**config.mk**
```make
export PLATFORM = ihp-sg13g2
export DESIGN_NAME = clk_div_ctrl
export DESIGN_NICKNAME = d
export VERILOG_FILES = /design/src/rtl/clk_div_ctrl.sv
export SDC_FILE = /design/constraint.sdc
export NUM_CORES = 1
export LEC_CHECK = 0
export ABC_AREA = 1
export BUFFER_PORTS_ARGS = -buffer_cell sg13g2_buf_2
export CAP_MARGIN = 20
export CORE_MARGIN = 24
export CORE_UTILIZATION = 63
export DETAILED_ROUTE_END_ITERATION = 8
export MAX_ROUTING_LAYER = Metal4
export PLACE_DENSITY = 0.89
export SYNTH_ARGS = -nofsm -noshare
export SYNTH_HDL_FRONTEND = slang
export SYNTH_SLANG_ARGS = --single-unit
```
**constraint.sdc**
```tcl
create_clock -name i_clk -period 4.1 [get_ports i_clk]
set_input_delay 0.41 -clock i_clk [delete_from_list [all_inputs] [get_ports i_clk]]
set_output_delay 0.41 -clock i_clk [all_outputs]
set_load 0.1 [all_outputs]
```
**src/rtl/clk_div_ctrl.sv**
```systemverilog
// Programmable clock divider with run/stop control and a one-deep
// pending-divisor slot that takes effect on the next falling edge of o_clk.
module clk_div_ctrl #(
    parameter int CNT_W   = 8,
    parameter int DEF_DIV = 4
) (
    input  logic             i_clk,
    input  logic             i_rst_n,
    input  logic             i_en,
    input  logic             i_div_valid,
    input  logic [CNT_W-1:0] i_div,
    output logic             o_div_ready,
    output logic             o_clk,
    output logic             o_tick,
    output logic             o_busy,
    output logic             o_err
);

    typedef enum logic [1:0] {
        IDLE,
        RUN,
        STOPPING
    } state_t;

    localparam logic [CNT_W-1:0] ONE  = CNT_W'(1);
    localparam logic [CNT_W-1:0] ZERO = '0;

    state_t           state_q, state_d;
    logic [CNT_W-1:0] cnt_q, cnt_d;
    logic [CNT_W-1:0] act_q, act_d;
    logic [CNT_W-1:0] pend_q, pend_d;
    logic             pend_vld_q, pend_vld_d;
    logic             clk_q, clk_d;
    logic             tick_q, tick_d;
    logic             err_q, err_d;
    logic             accept;
    logic             bound;
    logic             fall;

    assign o_div_ready = !pend_vld_q;
    assign accept      = i_div_valid && o_div_ready;
    assign bound       = (cnt_q == act_q - ONE);

    always_comb begin
        state_d    = state_q;
        cnt_d      = cnt_q;
        act_d      = act_q;
        pend_d     = pend_q;
        pend_vld_d = pend_vld_q;
        clk_d      = clk_q;
        tick_d     = 1'b0;
        err_d      = 1'b0;
        fall       = 1'b0;

        unique case (state_q)
            IDLE: begin
                cnt_d = ZERO;
                clk_d = 1'b0;
                if (i_en) state_d = RUN;
            end
            RUN, STOPPING: begin
                if (!i_en && !clk_q) begin
                    state_d = IDLE;
                    cnt_d   = ZERO;
                    clk_d   = 1'b0;
                end else begin
                    cnt_d  = bound ? ZERO : cnt_q + ONE;
                    clk_d  = clk_q ^ bound;
                    tick_d = bound && !clk_q;
                    fall   = bound && clk_q;
                    // Low phase after the stop request is never started
                    if (i_en)      state_d = RUN;
                    else if (fall) state_d = IDLE;
                    else           state_d = STOPPING;
                end
            end
            default: state_d = IDLE;
        endcase

        // pend_vld_q is registered, so a divisor accepted on a falling
        // boundary waits for the following one.
        if (pend_vld_q && (fall || state_q == IDLE)) begin
            act_d      = pend_q;
            cnt_d      = ZERO;
            pend_vld_d = 1'b0;
        end

        if (accept) begin
            if (i_div == ZERO) begin
                err_d = 1'b1;
            end else if (state_q == IDLE) begin
                act_d = i_div;
            end else begin
                pend_d     = i_div;
                pend_vld_d = 1'b1;
            end
        end
    end

    always_ff @(posedge i_clk or negedge i_rst_n) begin
        if (!i_rst_n) begin
            state_q    <= IDLE;
            cnt_q      <= ZERO;
            act_q      <= CNT_W'(DEF_DIV);
            pend_q     <= ZERO;
            pend_vld_q <= 1'b0;
            clk_q      <= 1'b0;
            tick_q     <= 1'b0;
            err_q      <= 1'b0;
        end else begin
            state_q    <= state_d;
            cnt_q      <= cnt_d;
            act_q      <= act_d;
            pend_q     <= pend_d;
            pend_vld_q <= pend_vld_d;
            clk_q      <= clk_d;
            tick_q     <= tick_d;
            err_q      <= err_d;
        end
    end

    assign o_clk  = clk_q;
    assign o_tick = tick_q;
    assign o_err  = err_q;
    assign o_busy = (state_q != IDLE);

endmodule
```
== Yosys cells after proc, flatten, opt, wreduce, memory -nomap -nowiden ==
Cells that the tools add are included.

* Reduce and logical (&&, ||, !) cells: 16
* Mux-type cells: 25
* Eq/ne operators: 4
* Bitwise operators: 3
* $add $sub $neg: 2

{| class="wikitable"
|+ Operators with widths
! operator !! number
|-
| $mux W8 || 7
|-
| $pmux W8 S2 || 1
|-
| $mux W1 || 11
|-
| $add A8 B1 Y8 const B || 1
|-
| $eq A8 B8 Y1 || 1
|-
| $logic_not A8 Y1 || 1
|-
| $mux W2 || 4
|-
| $sub A8 B1 Y8 const B || 1
|-
| $logic_and A1 B1 Y1 || 5
|-
| $pmux W2 S2 || 1
|-
| $reduce_bool A2 Y1 || 2
|-
| $logic_not A1 Y1 || 3
|-
| $reduce_and A3 Y1 || 1
|-
| $reduce_bool A3 Y1 || 1
|-
| $eq A2 B1 Y1 const B || 1
|-
| $eq A2 B2 Y1 const B || 1
|-
| $logic_not A2 Y1 || 1
|-
| $ne A2 B2 Y1 const B || 1
|-
| $not A1 Y1 || 2
|-
| $pmux W1 S2 || 1
|-
| $reduce_or A2 Y1 || 1
|-
| $logic_or A1 B1 Y1 || 1
|-
| $xor A1 B1 Y1 || 1
|}

* Register bits after elaboration: 30
* Word-level logic and storage cells: 58
* Input port bits: 12
* Output and inout port bits: 5

== Logic depth before layout (Yosys ltp) ==
Gate-level depths: netlist of the first run.

* Depth in word-level cells: 11
* Mapped depth: 16

== Least setup slack after synthesis of the first run ==
Ideal clock, no wire load.

* Kind: flip-flop to flip-flop
* Start point: register act_q[1]
* End point: register act_q[2]
* Stages on the path, launching flop included: 15
* Slack: 2.780 ns
* Setup time: 0.118 ns
* Clock period less this slack: 1.320 ns
* Arrival: 1.202 ns
* Required time: 3.982 ns
* Path through: dfrbpq_1 -> nor2_2 -> nand3_1 -> nor2_2 -> nand3_1 -> nand2_1 -> nor2_1 -> nor2_2 -> nand3_1 -> nand2_2 -> nand2_2 -> buf_8 -> nand2_2 -> nand2_2 -> nand2_2

* Cells in the longest elaborated chain, start to end: 11

{| class="wikitable"
|+ RTL lines
! what !! RTL line !! text
|-
| from (decl) || 30 || <nowiki>logic [CNT_W-1:0] act_q, act_d;</nowiki>
|-
| from (signal assigned) || 104 || <nowiki>act_q <= CNT_W'(DEF_DIV);</nowiki>
|-
| from (signal assigned) || 113 || <nowiki>act_q <= act_d;</nowiki>
|-
| $sub A8 B1 Y8 (*) || 42 || <nowiki>assign bound = (cnt_q == act_q - ONE);</nowiki>
|-
| $eq A8 B8 Y1 (*) || 42 ||
|-
| $logic_and A1 B1 Y1 (*) || 70 || <nowiki>fall = bound && clk_q;</nowiki>
|-
| $mux W1 (*) || 62 || <nowiki>if (!i_en && !clk_q) begin</nowiki>
|-
| $mux W1 (*) || 55 || <nowiki>unique case (state_q)</nowiki>
|-
| $logic_or A1 B1 Y1 (*) || 82 || <nowiki>if (pend_vld_q && (fall || state_q == IDLE)) begin</nowiki>
|-
| $logic_and A1 B1 Y1 (*) || 82 ||
|-
| $mux W8 (*) || 82 ||
|-
| $mux W8 || 91 || <nowiki>end else if (state_q == IDLE) begin</nowiki>
|-
| $mux W8 || 89 || <nowiki>if (i_div == ZERO) begin</nowiki>
|-
| $mux W8 (*) || 88 || <nowiki>if (accept) begin</nowiki>
|}

Mark *: on every way between the ends. The rest lies on a longest branch, timed or not.
A chain may end at the register's enable or synchronous reset.

== Worst setup path after layout of the first run ==
* Start point: register act_q[1]
* End point: register act_q[0]

Same word-level chain as after synthesis.

==> flow_results.xml, run 1 <==
<?xml version="1.0" encoding="UTF-8"?>
<metrics>
  <group name="die">
    <metric name="initial_util" unit="%">68.0</metric>
    <metric name="count_of_pins_on_the_block_boundary" unit="">17</metric>
    <metric name="n_tap_cell" unit="">0</metric>
    <metric name="die_x" unit="microns">117</metric>
    <metric name="core-area" unit="sq um">4440</metric>
    <metric name="placement_rows" unit="">17</metric>
    <metric name="dieHeight" unit="microns">117</metric>
    <metric name="dieArea" unit="sq um">13700</metric>
  </group>
  <group name="timing">
    <metric name="drv_fanout" unit="">0</metric>
    <metric name="setup-tns-final" unit="ps">0</metric>
    <metric name="setup_viol" unit="">0</metric>
    <metric name="timing_worst_slew_pin_value" unit="ps">222</metric>
    <metric name="setup_clock_skew_after_layout" unit="ps">6.18</metric>
    <metric name="rsz0062_at_grt" unit="">false</metric>
    <metric name="slew_viol_final" unit="">0</metric>
    <metric name="finalCriticalPeriod" unit="ps">1770</metric>
    <metric name="finalHoldViolCount" unit="">0</metric>
    <metric name="layout_worst_path_cycle_share" unit="%">43.1</metric>
    <metric name="maxSlewHeadroom" unit="%">91.1</metric>
    <metric name="fmaxAchievable" unit="GHz">0.566</metric>
  </group>
  <group name="logic_synthesis">
    <metric name="seq_area_frac_synth" unit="%">48.6</metric>
    <metric name="synth_top_cell_area_share" unit="%">48.6</metric>
    <metric name="yosysUniqueCellTypes" unit="">19</metric>
    <metric name="yosysMostFrequentCell" unit="">sg13g2_nand2_1</metric>
    <metric name="syn_std_cell_area" unit="sq um">3020</metric>
    <metric name="synth_area_leader_cell" unit="">sg13g2_dfrbpq_1</metric>
    <metric name="avg_cell_area_syn" unit="sq um">13.9</metric>
    <metric name="netlist_instances" unit="">217</metric>
    <metric name="yosysWarnings" unit="">1</metric>
    <metric name="synth_seq_cells" unit="">30</metric>
    <metric name="synth.net_count" unit="">229</metric>
    <metric name="post_synth_main_area_contributors" unit="">sg13g2_dfrbpq_1 (49%), sg13g2_nand2_1 (13%), sg13g2_o21ai_1 (6.6%)</metric>
    <metric name="ys_top_cells_by_count" unit="">sg13g2_nand2_1 (55), sg13g2_inv_1 (32), sg13g2_dfrbpq_1 (30)</metric>
    <metric name="synthFlopType" unit="">sg13g2_dfrbpq_1</metric>
  </group>
  <group name="global_route">
    <metric name="grt_pass1_vias" unit="">1425</metric>
    <metric name="grt_max_degree" unit="">9</metric>
    <metric name="global_route.usage.total" unit="%">7.21</metric>
    <metric name="wire_length_of_the_first_global_routing_pass" unit="microns">8140</metric>
    <metric name="globalRoute.totalOverflow" unit="">0</metric>
    <metric name="antenna_found_initial" unit="">0</metric>
  </group>
  <group name="worst_setup_path">
    <metric name="critPathLaunch" unit="">act_q[1]</metric>
    <metric name="endpoint" unit="">act_q[0]</metric>
    <metric name="criticalPathCategory" unit="">register to register</metric>
    <metric name="cp.required" unit="ps">4210</metric>
    <metric name="cp_data_arrival_time" unit="ps">1880</metric>
    <metric name="r2r.worst_path.cells" unit="">15</metric>
    <metric name="regToRegSetupSlack" unit="ps">2330</metric>
    <metric name="startpoint_class_of_the_critical_path" unit="">register</metric>
    <metric name="rr_endpoint" unit="">act_q[0]</metric>
    <metric name="critPathCaptureType" unit="">register</metric>
    <metric name="r2r_start" unit="">act_q[1]</metric>
    <metric name="max_fo_critical_path" unit="">8</metric>
  </group>
  <group name="power_and_ir_drop">
    <metric name="power.total" unit="uW">689</metric>
    <metric name="switching_power" unit="uW">153</metric>
    <metric name="switching_share" unit="%">22.3</metric>
    <metric name="p_clk_share" unit="%">15.7</metric>
    <metric name="ir_drop" unit="uV">1760</metric>
    <metric name="combinationalPowerShare" unit="%">16.9</metric>
    <metric name="p_int" unit="uW">535</metric>
    <metric name="power_density" unit="nW/um^2">208</metric>
    <metric name="leakage_power_figure" unit="nW">87.4</metric>
    <metric name="power_share_of_the_sequential_group" unit="%">67.4</metric>
  </group>
  <group name="run_status">
    <metric name="run_status" unit="">finished clean</metric>
  </group>
  <group name="detailed_routing">
    <metric name="vias" unit="">1422</metric>
    <metric name="remaining_drc_errors" unit="">0</metric>
    <metric name="detailedRoute.firstPassIterationCount" unit="">4</metric>
    <metric name="wire_per_inst" unit="microns">18.9</metric>
    <metric name="drtAntennaViolNets" unit="">0</metric>
    <metric name="vias_per_cell" unit="">5.62</metric>
    <metric name="dr.first_iter.drc_count" unit="">75</metric>
    <metric name="wirelength" unit="microns">4780</metric>
  </group>
  <group name="clock_network">
    <metric name="worst_skew_pair.late_latency" unit="ps">230</metric>
    <metric name="post_cts_resized" unit="">0</metric>
    <metric name="numCtsBuffers" unit="">9</metric>
    <metric name="holdBufCountCts" unit="">0</metric>
    <metric name="clock_sinks" unit="">30</metric>
    <metric name="clock_tree_from_tritoncts" unit="">built</metric>
    <metric name="clockBufferDepth" unit="">2</metric>
    <metric name="cts_setup_buffers" unit="">0</metric>
    <metric name="clk_pin_slew" unit="ps">50</metric>
    <metric name="ctsRootBufferMaster" unit="">sg13g2_buf_2</metric>
    <metric name="cts.htree.levels" unit="">3</metric>
  </group>
  <group name="placement">
    <metric name="buffer_ports.inserted" unit="">16</metric>
    <metric name="gpl.final_weighted_congestion" unit="">0.592</metric>
    <metric name="dp_hpwl" unit="microns">3840</metric>
  </group>
  <group name="layout">
    <metric name="layout.nets" unit="">265</metric>
    <metric name="antenna-diode-count" unit="">0</metric>
    <metric name="layout-drive-gt1-share" unit="%">14.6</metric>
    <metric name="fin_util" unit="%">74.5</metric>
    <metric name="syn_to_final_growth" unit="%">9.49</metric>
  </group>
  <group name="hold_path">
    <metric name="worst_hold_path_type" unit="">register to register</metric>
  </group>
  <group name="job">
    <metric name="max_cap_violations" unit="">0</metric>
  </group>
</metrics>
stage by stage:
stage	area [sq um]	std cells	worst slack (ps)	hold WS (ps)
global placement	3220	242	2520	278
finish	3310	253	2330	296
detailed placement	3220	242	2370	286
global route	3310	253	2120	287
CTS	3310	253	2350	299
floorplan	3020	217	2780	266
registers in the layout (all words and copies together) (netlist names):
register / flops
pend_vld_q: 1
o_err: 1
o_tick: 1
state_q: 2
act_q: 8
o_clk: 1
pend_q: 8
cnt_q: 8
worst max-delay path, cell delays in order (launching register included):
cell             delay, ps
sg13g2_dfrbpq_1        220
sg13g2_nor2_2          130
sg13g2_nand3_1         180
sg13g2_nor2_2           90
sg13g2_nand2_1          80
sg13g2_nand2_1          60
sg13g2_xnor2_1         100
sg13g2_nor2_1           90
sg13g2_nand3_1         110
sg13g2_nand2_2          60
sg13g2_nand2_2          60
sg13g2_buf_1           140
sg13g2_buf_1           160
sg13g2_nor2b_1          90
sg13g2_nor2b_1          50
sg13g2_nand2_1          30
layout make-up:
| cell class | instances | area [sq um] |
|---|---|---|
| sequential | 30 | 1470 |
| clock inverter | 2 | 10.9 |
| fill | 200 | 1130 |
| multi-input combinational | 153 | 1350 |
| inverter | 32 | 174 |
| clock buffer | 9 | 81.6 |
| timing repair buffer | 27 | 225 |
cells in the final DEF (no fill, tap or decap), drive strengths merged:
cell	n
nand2b	2
xor2	2
inv	34
nand2	63
o21ai	22
nor2	18
nand3	14
a21oi	2
nor3	3
buf	36
dfrbpq	30
xnor2	8
nand4	3
nor2b	15
nor4	1
power by group through the flow:
stage	Clock, mW	Combinational (mW)	Sequential [mW]
final	0.108	0.117	0.464
after global placement	0	0.110	0.469
after CTS	0.110	0.116	0.464
after detailed placement	0	0.115	0.470
after floorplan	0	0.0884	0.464
after global routing	0.124	0.130	0.467
layer usage:
metal   vias up  routed length, microns  share of wire, %  GRT usage (%)
Metal1      774                       -                 -              -
Metal2      616                    2580                54           13.7
Metal3       32                    2070                43           7.80
Metal4        0                     129               2.7              0
Metal5        -                       0                 0              -
worst min path at each step:
stage	cells past startpoint	slack [ps]	start	endpoint
CTS	2	300	i_en	state_q[1]
floorplan	2	270	pend_q[0]	pend_q[0]
detailed placement	2	290	cnt_q[5]	cnt_q[5]
global placement	2	280	cnt_q[5]	cnt_q[5]
finish	2	300	pend_q[3]	pend_q[3]
global route	2	290	i_en	state_q[1]
cell families after synthesis:
| family | synth area share [%] |
|---|---|
| and+or+nand+nor | 32.6 |
| DFF | 48.6 |
| xor gates and xnor gates | 4.80 |
| AOI/OAI and AO/OA | 7.21 |
| buffers and inverters | 6.79 |
Power figures use the tool's default switching activity.
==> run 2, diff against run 1 <==
--- a/config.mk
+++ b/config.mk
@@ -9,10 +9,10 @@
 export BUFFER_PORTS_ARGS = -buffer_cell sg13g2_buf_2
 export CAP_MARGIN = 20
 export CORE_MARGIN = 24
-export CORE_UTILIZATION = 63
+export CORE_UTILIZATION = 58
 export DETAILED_ROUTE_END_ITERATION = 8
 export MAX_ROUTING_LAYER = Metal4
-export PLACE_DENSITY = 0.89
+export PLACE_DENSITY = 0.83
 export SYNTH_ARGS = -nofsm -noshare
 export SYNTH_HDL_FRONTEND = slang
 export SYNTH_SLANG_ARGS = --single-unit
==> constraint.sdc (replaced) <==
create_clock -name i_clk -period 1.8 [get_ports i_clk]
set_input_delay 0.18 -clock i_clk [delete_from_list [all_inputs] [get_ports i_clk]]
set_output_delay 0.18 -clock i_clk [all_outputs]
set_load 0.1 [all_outputs]
==> run 2 against run 1 <==
- sequential share of layout area down 0.65 points
- clock power rose to 3.1 times the previous value
- largest cell class unchanged
- flip-flop and latch count unchanged
- sequential power up 130%
- clock skew down 1.7 ps
- design area up 1.5%
- critical path type unchanged
- setup slack worse by 2100 ps
- global-route usage down 0.20 points
- first-iteration DRC count down 16%
==> flow_results.xml, run 2 (same netlist as run 1, synthesis figures left out) <==
<?xml version="1.0" encoding="UTF-8"?>
<metrics>
  <group name="worst_setup_path">
    <metric name="startpoint_class_of_the_critical_path" unit="">register</metric>
    <metric name="worst_path_max_delay_cell" unit="">sg13g2_dfrbpq_1</metric>
    <metric name="critPathCaptureType" unit="">register</metric>
    <metric name="max_fo_critical_path" unit="">7</metric>
    <metric name="cp.required" unit="ps">1900</metric>
    <metric name="slowest_delay" unit="ps">210</metric>
    <metric name="timing.critical_path.cells" unit="">nor2_2 &gt; nand3_1 &gt; nor2_2 &gt; nand2_1 &gt; nand2_1 &gt; xnor2_1 &gt; nor2_1 &gt; nand3_1 &gt; nand2_2 &gt; nand2_2 &gt; buf_1 &gt; nor2b_1 &gt; nor2b_1 &gt; nand2_1</metric>
    <metric name="cp_data_arrival_time" unit="ps">1630</metric>
    <metric name="crit_family" unit="">simple AND/OR/NAND/NOR gates</metric>
    <metric name="criticalPathCategory" unit="">register to register</metric>
    <metric name="critical_path_buf_inv_count" unit="">1</metric>
    <metric name="path_common_cell" unit="">sg13g2_nand2_1</metric>
  </group>
  <group name="global_route">
    <metric name="grt_max_degree" unit="">9</metric>
    <metric name="global_route.usage.total" unit="%">7.02</metric>
    <metric name="grt_pass1_vias" unit="">1403</metric>
    <metric name="antenna_found_initial" unit="">0</metric>
    <metric name="globalRoute.totalOverflow" unit="">0</metric>
    <metric name="wire_length_of_the_first_global_routing_pass" unit="microns">8010</metric>
  </group>
  <group name="hold_path">
    <metric name="worst_hold_path_type" unit="">input port to register</metric>
  </group>
  <group name="detailed_routing">
    <metric name="wirelength" unit="microns">4740</metric>
    <metric name="drtAntennaViolNets" unit="">0</metric>
    <metric name="vias_per_cell" unit="">5.40</metric>
    <metric name="detailedRoute.firstPassIterationCount" unit="">4</metric>
    <metric name="metal4WireLength" unit="microns">119</metric>
    <metric name="wl_metal3" unit="microns">1970</metric>
    <metric name="vias" unit="">1366</metric>
    <metric name="wirelength_metal2" unit="microns">2650</metric>
    <metric name="dr.first_iter.drc_count" unit="">63</metric>
    <metric name="wire_per_inst" unit="microns">18.7</metric>
    <metric name="remaining_drc_errors" unit="">0</metric>
  </group>
  <group name="clock_network">
    <metric name="cts_setup_buffers" unit="">0</metric>
    <metric name="clock_tree_from_tritoncts" unit="">built</metric>
    <metric name="ctsRootBufferMaster" unit="">sg13g2_buf_4</metric>
    <metric name="post_cts_resized" unit="">0</metric>
    <metric name="numCtsBuffers" unit="">9</metric>
    <metric name="cts.htree.levels" unit="">3</metric>
    <metric name="holdBufCountCts" unit="">0</metric>
    <metric name="clock_sinks" unit="">30</metric>
    <metric name="worst_skew_pair.late_latency" unit="ps">210</metric>
    <metric name="clk_pin_slew" unit="ps">40</metric>
    <metric name="clockBufferDepth" unit="">2</metric>
  </group>
  <group name="timing">
    <metric name="finalWorstSetupSlack" unit="ps">262</metric>
    <metric name="maxSlewHeadroom" unit="%">90.8</metric>
    <metric name="finalCriticalPeriod" unit="ps">1540</metric>
    <metric name="timing_worst_slew_pin_value" unit="ps">230</metric>
    <metric name="hold_slack" unit="ps">92.5</metric>
    <metric name="layout_worst_path_cycle_share" unit="%">85.4</metric>
    <metric name="setup-tns-final" unit="ps">0</metric>
    <metric name="finalHoldViolCount" unit="">0</metric>
    <metric name="rsz0062_at_grt" unit="">false</metric>
    <metric name="fmaxAchievable" unit="GHz">0.650</metric>
    <metric name="setup_clock_skew_after_layout" unit="ps">4.45</metric>
    <metric name="slew_viol_final" unit="">0</metric>
    <metric name="setup_viol" unit="">0</metric>
    <metric name="drv_fanout" unit="">0</metric>
  </group>
  <group name="layout">
    <metric name="top_regs" unit="">act_q x8, cnt_q x8, pend_q x8</metric>
    <metric name="post-route-cell-area" unit="sq um">3360</metric>
    <metric name="layout-drive-gt1-share" unit="%">14.6</metric>
    <metric name="fillCellCount" unit="">248</metric>
    <metric name="layout_commonest_cell" unit="">sg13g2_nand2_1</metric>
    <metric name="antenna-diode-count" unit="">0</metric>
    <metric name="layout.nets" unit="">265</metric>
    <metric name="mostFrequentLayoutCells" unit="">sg13g2_nand2_1 (55), sg13g2_inv_1 (34), sg13g2_dfrbpq_1 (30)</metric>
    <metric name="syn_to_final_growth" unit="%">11.1</metric>
  </group>
  <group name="placement">
    <metric name="gpl.final_weighted_congestion" unit="">0.571</metric>
    <metric name="dp_hpwl" unit="microns">3680</metric>
    <metric name="buffer_ports.inserted" unit="">16</metric>
    <metric name="placement.setup.worst_slack" unit="ps">292</metric>
    <metric name="post_dp_cell_area" unit="sq um">3220</metric>
  </group>
  <group name="die">
    <metric name="placement_rows" unit="">18</metric>
    <metric name="dieHeight" unit="microns">120</metric>
    <metric name="core-area" unit="sq um">4900</metric>
    <metric name="die_x" unit="microns">120</metric>
    <metric name="count_of_pins_on_the_block_boundary" unit="">17</metric>
    <metric name="initial_util" unit="%">61.7</metric>
    <metric name="n_tap_cell" unit="">0</metric>
    <metric name="dieArea" unit="sq um">14400</metric>
  </group>
  <group name="job">
    <metric name="max_cap_violations" unit="">0</metric>
  </group>
  <group name="power_and_ir_drop">
    <metric name="power_density" unit="nW/um^2">494</metric>
    <metric name="power.total" unit="mW">1.66</metric>
    <metric name="leakage_power_figure" unit="nW">112</metric>
    <metric name="ir_drop" unit="uV">6480</metric>
  </group>
  <group name="run_status">
    <metric name="run_status" unit="">finished clean</metric>
  </group>
</metrics>
==> run 2: cell types whose count changed in the layout (fill, tap and decap cells not counted) <==
cell          previous run  this run
sg13g2_buf_4             0         9
sg13g2_buf_2            25        16
==> run 2: where the power goes <==
part	switching (mW)	internal (mW)
logic	0.149	0.109
registers	0.0457	1.01
clock network	0.154	0.186
==> run 2: worst paths after layout <==
kind / startpoint / end / slack [ps] / cells past startpoint
worst min-delay path: i_en / state_q[1] / 90 / 2
worst max-delay path: act_q[1] / act_q[0] / 260 / 14
min in group asynchronous: i_rst_n / o_clk / 200 / 1
worst max register to register: act_q[1] / act_q[0] / 260 / 14
max in group asynchronous: i_rst_n / pend_q[2] / 1300 / 2
worst min register to register: cnt_q[5] / cnt_q[5] / 290 / 2
==> run 2: layout make-up <==
class	instances	area [sq um]	area share, %
Sequential cell	30	1470	43.8
Timing Repair Buffer	27	225	6.70
Clock buffer	9	131	3.89
Clock inverter	2	10.9	0.324
Inverter	32	174	5.19
Multi-Input combinational cell	153	1350	40.1
==> run 2: per-layer routing <==
layer | vias up | part of all wire, % | GRT usage [%]
Metal5 | - | 0 | -
Metal3 | 24 | 42 | 7.27
Metal1 | 775 | - | -
Metal2 | 567 | 56 | 13.6
Metal4 | 0 | 2.5 | 0.0990
==> run 2: metrics by stage <==
step	instances	utilization, %
CTS	253	68.5
global placement	242	65.6
global route	253	68.5
finish	253	68.5
floorplan	217	-
detailed placement	242	65.6
==> run 3, diff against run 2 <==
--- a/config.mk
+++ b/config.mk
@@ -11,8 +11,9 @@
 export CORE_MARGIN = 24
 export CORE_UTILIZATION = 58
 export DETAILED_ROUTE_END_ITERATION = 8
+export HOLD_SLACK_MARGIN = 0.06
 export MAX_ROUTING_LAYER = Metal4
-export PLACE_DENSITY = 0.83
+export PLACE_DENSITY_LB_ADDON = 0.3
 export SYNTH_ARGS = -nofsm -noshare
 export SYNTH_HDL_FRONTEND = slang
 export SYNTH_SLANG_ARGS = --single-unit
==> run 3 against run 2 <==
- flip-flop and latch count stayed put
- count of clock-buffer cells in the layout stayed put
- design area is 0.22% higher
- combinational power is 2% higher
- first-iteration DRC count is 4.8% lower
- register-to-register slack worse by 20 ps
==> flow_results.xml, run 3 (same netlist as run 1, synthesis figures left out) <==
<?xml version="1.0" encoding="UTF-8"?>
<metrics>
  <group name="detailed_routing">
    <metric name="wirelength" unit="microns">4710</metric>
    <metric name="dr.first_iter.drc_count" unit="">60</metric>
    <metric name="vias" unit="">1368</metric>
    <metric name="vias_per_cell" unit="">5.39</metric>
    <metric name="remaining_drc_errors" unit="">0</metric>
    <metric name="wirelength_metal2" unit="microns">2590</metric>
    <metric name="detailedRoute.firstPassIterationCount" unit="">4</metric>
    <metric name="wire_per_inst" unit="microns">18.6</metric>
    <metric name="metal4WireLength" unit="microns">57</metric>
    <metric name="wl_metal3" unit="microns">2070</metric>
    <metric name="drtAntennaViolNets" unit="">0</metric>
  </group>
  <group name="layout">
    <metric name="post-route-cell-area" unit="sq um">3360</metric>
    <metric name="top_regs" unit="">act_q x8, cnt_q x8, pend_q x8</metric>
    <metric name="mostFrequentLayoutCells" unit="">sg13g2_nand2_1 (55), sg13g2_inv_1 (34), sg13g2_dfrbpq_1 (30)</metric>
    <metric name="layout-drive-gt1-share" unit="%">14.6</metric>
    <metric name="layout.cells.non_filler" unit="">254</metric>
    <metric name="layout_commonest_cell" unit="">sg13g2_nand2_1</metric>
    <metric name="antenna-diode-count" unit="">0</metric>
    <metric name="layout.nets" unit="">266</metric>
    <metric name="syn_to_final_growth" unit="%">11.4</metric>
  </group>
  <group name="clock_network">
    <metric name="ctsRootBufferMaster" unit="">sg13g2_buf_4</metric>
    <metric name="holdBufCountCts" unit="">0</metric>
    <metric name="post_cts_resized" unit="">0</metric>
    <metric name="clock_sinks" unit="">30</metric>
    <metric name="worst_skew_pair.late_latency" unit="ps">220</metric>
    <metric name="clk_pin_slew" unit="ps">40</metric>
    <metric name="cts_setup_buffers" unit="">0</metric>
    <metric name="clock_tree_from_tritoncts" unit="">built</metric>
    <metric name="cts.htree.levels" unit="">3</metric>
    <metric name="numCtsBuffers" unit="">9</metric>
    <metric name="clockBufferDepth" unit="">2</metric>
  </group>
  <group name="global_route">
    <metric name="grt_max_degree" unit="">9</metric>
    <metric name="global_route.usage.total" unit="%">7.17</metric>
    <metric name="wire_length_of_the_first_global_routing_pass" unit="microns">8160</metric>
    <metric name="grt_pass1_vias" unit="">1478</metric>
    <metric name="globalRoute.totalOverflow" unit="">0</metric>
    <metric name="antenna_found_initial" unit="">0</metric>
  </group>
  <group name="worst_setup_path">
    <metric name="max_fo_critical_path" unit="">7</metric>
    <metric name="worst_path_max_delay_cell" unit="">sg13g2_dfrbpq_1</metric>
    <metric name="r2r_start" unit="">act_q[1]</metric>
    <metric name="timing.critical_path.cells" unit="">nor2_2 &gt; nand3_1 &gt; nor2_2 &gt; nand2_1 &gt; nand2_1 &gt; xnor2_1 &gt; nor2_1 &gt; nand3_1 &gt; nand2_2 &gt; nand2_2 &gt; buf_1 &gt; nor2b_1 &gt; nor2b_1 &gt; nand2_1</metric>
    <metric name="startpoint_class_of_the_critical_path" unit="">register</metric>
    <metric name="slowest_delay" unit="ps">210</metric>
    <metric name="rr_endpoint" unit="">act_q[7]</metric>
    <metric name="criticalPathCategory" unit="">register to register</metric>
    <metric name="cp_data_arrival_time" unit="ps">1660</metric>
    <metric name="path_common_cell" unit="">sg13g2_nand2_1</metric>
    <metric name="r2r.worst_path.cells" unit="">14</metric>
    <metric name="regToRegSetupSlack" unit="ps">240</metric>
    <metric name="critPathCaptureType" unit="">register</metric>
    <metric name="cp.required" unit="ps">1900</metric>
  </group>
  <group name="run_status">
    <metric name="run_status" unit="">finished clean</metric>
  </group>
  <group name="power_and_ir_drop">
    <metric name="power_density" unit="nW/um^2">493</metric>
    <metric name="leakage_power_figure" unit="nW">112</metric>
    <metric name="power.total" unit="mW">1.66</metric>
    <metric name="ir_drop" unit="uV">5830</metric>
  </group>
  <group name="timing">
    <metric name="rsz0062_at_grt" unit="">false</metric>
    <metric name="setup-tns-final" unit="ps">0</metric>
    <metric name="setup_clock_skew_after_layout" unit="ps">2.33</metric>
    <metric name="drv_fanout" unit="">0</metric>
    <metric name="setup_viol" unit="">0</metric>
    <metric name="maxSlewHeadroom" unit="%">91.3</metric>
    <metric name="timing_worst_slew_pin_value" unit="ps">219</metric>
    <metric name="layout_worst_path_cycle_share" unit="%">86.6</metric>
    <metric name="finalHoldViolCount" unit="">0</metric>
    <metric name="finalCriticalPeriod" unit="ps">1560</metric>
    <metric name="slew_viol_final" unit="">0</metric>
    <metric name="hold_slack" unit="ps">93.8</metric>
    <metric name="fmaxAchievable" unit="GHz">0.642</metric>
  </group>
  <group name="die">
    <metric name="dieArea" unit="sq um">14400</metric>
    <metric name="core-area" unit="sq um">4900</metric>
    <metric name="dieHeight" unit="microns">120</metric>
    <metric name="initial_util" unit="%">61.7</metric>
    <metric name="die_x" unit="microns">120</metric>
    <metric name="count_of_pins_on_the_block_boundary" unit="">17</metric>
    <metric name="placement_rows" unit="">18</metric>
    <metric name="n_tap_cell" unit="">0</metric>
  </group>
  <group name="hold_path">
    <metric name="hold_path_startpoint" unit="">i_en</metric>
    <metric name="whs_path_depth" unit="">2</metric>
    <metric name="hold-path-endpoint" unit="">state_q[1]</metric>
    <metric name="worst_hold_path_type" unit="">input port to register</metric>
  </group>
  <group name="placement">
    <metric name="buffer_ports.inserted" unit="">16</metric>
    <metric name="gpl.final_weighted_congestion" unit="">0.576</metric>
    <metric name="numPlacedInstances" unit="">243</metric>
    <metric name="post_dp_cell_area" unit="sq um">3220</metric>
    <metric name="dp_hpwl" unit="microns">3800</metric>
  </group>
  <group name="job">
    <metric name="max_cap_violations" unit="">0</metric>
  </group>
</metrics>
[run 3: cell types whose count changed in the layout (fill, tap and decap cells not counted)]
cell / change
sg13g2_buf_1: +1
[run 3: metrics by stage]
| stage | worst slack, ps | util, % |
|---|---|---|
| after floorplan | 480 | - |
| after global placement | 337 | 65.8 |
| after detailed placement | 285 | 65.8 |
| after CTS | 251 | 68.7 |
| after global routing | 38.4 | 68.7 |
| final | 242 | 68.7 |
[run 3: power by group]
part / switching [mW] / internal [mW]
clock network: 0.154 / 0.185
logic: 0.153 / 0.109
registers: 0.0458 / 1.01
total: 0.352 / 1.31
[run 3: area by class of cell]
| cell class | count | area (sq um) |
|---|---|---|
| repair buffers | 28 | 232 |
| fillers | 247 | 1530 |
| flip-flops and latches | 30 | 1470 |
| clock buffers | 9 | 131 |
| clock inverters | 2 | 10.9 |
| inverters | 32 | 174 |
| multi-input cells | 153 | 1350 |
[run 3: worst max path at each step]
stage | start | slack [ps] | depth (start not counted) | to
final | act_q[1] | 240 | 14 | act_q[7]
after global routing | act_q[1] | 40 | 14 | act_q[7]
after CTS | act_q[1] | 250 | 14 | act_q[7]
after detailed placement | act_q[1] | 290 | 13 | act_q[3]
after global placement | act_q[1] | 340 | 13 | act_q[3]
after floorplan | act_q[1] | 480 | 14 | act_q[2]
[run 3: worst max-delay path, delay by kind of cell, from the launching register on]
kind,cells,cell delay [ps]
and+or+nand+nor,12,990
DFF,1,210
buffers and inverters,1,140
xor gates and xnor gates,1,90
[run 3: routing by layer]
metal   track usage, %  vias up  part of all wire [%]
Metal3            8.33        8                    44
Metal5               -        -                     0
Metal1               -      780                     -
Metal4               0        0                   1.2
Metal2            12.8      580                    55
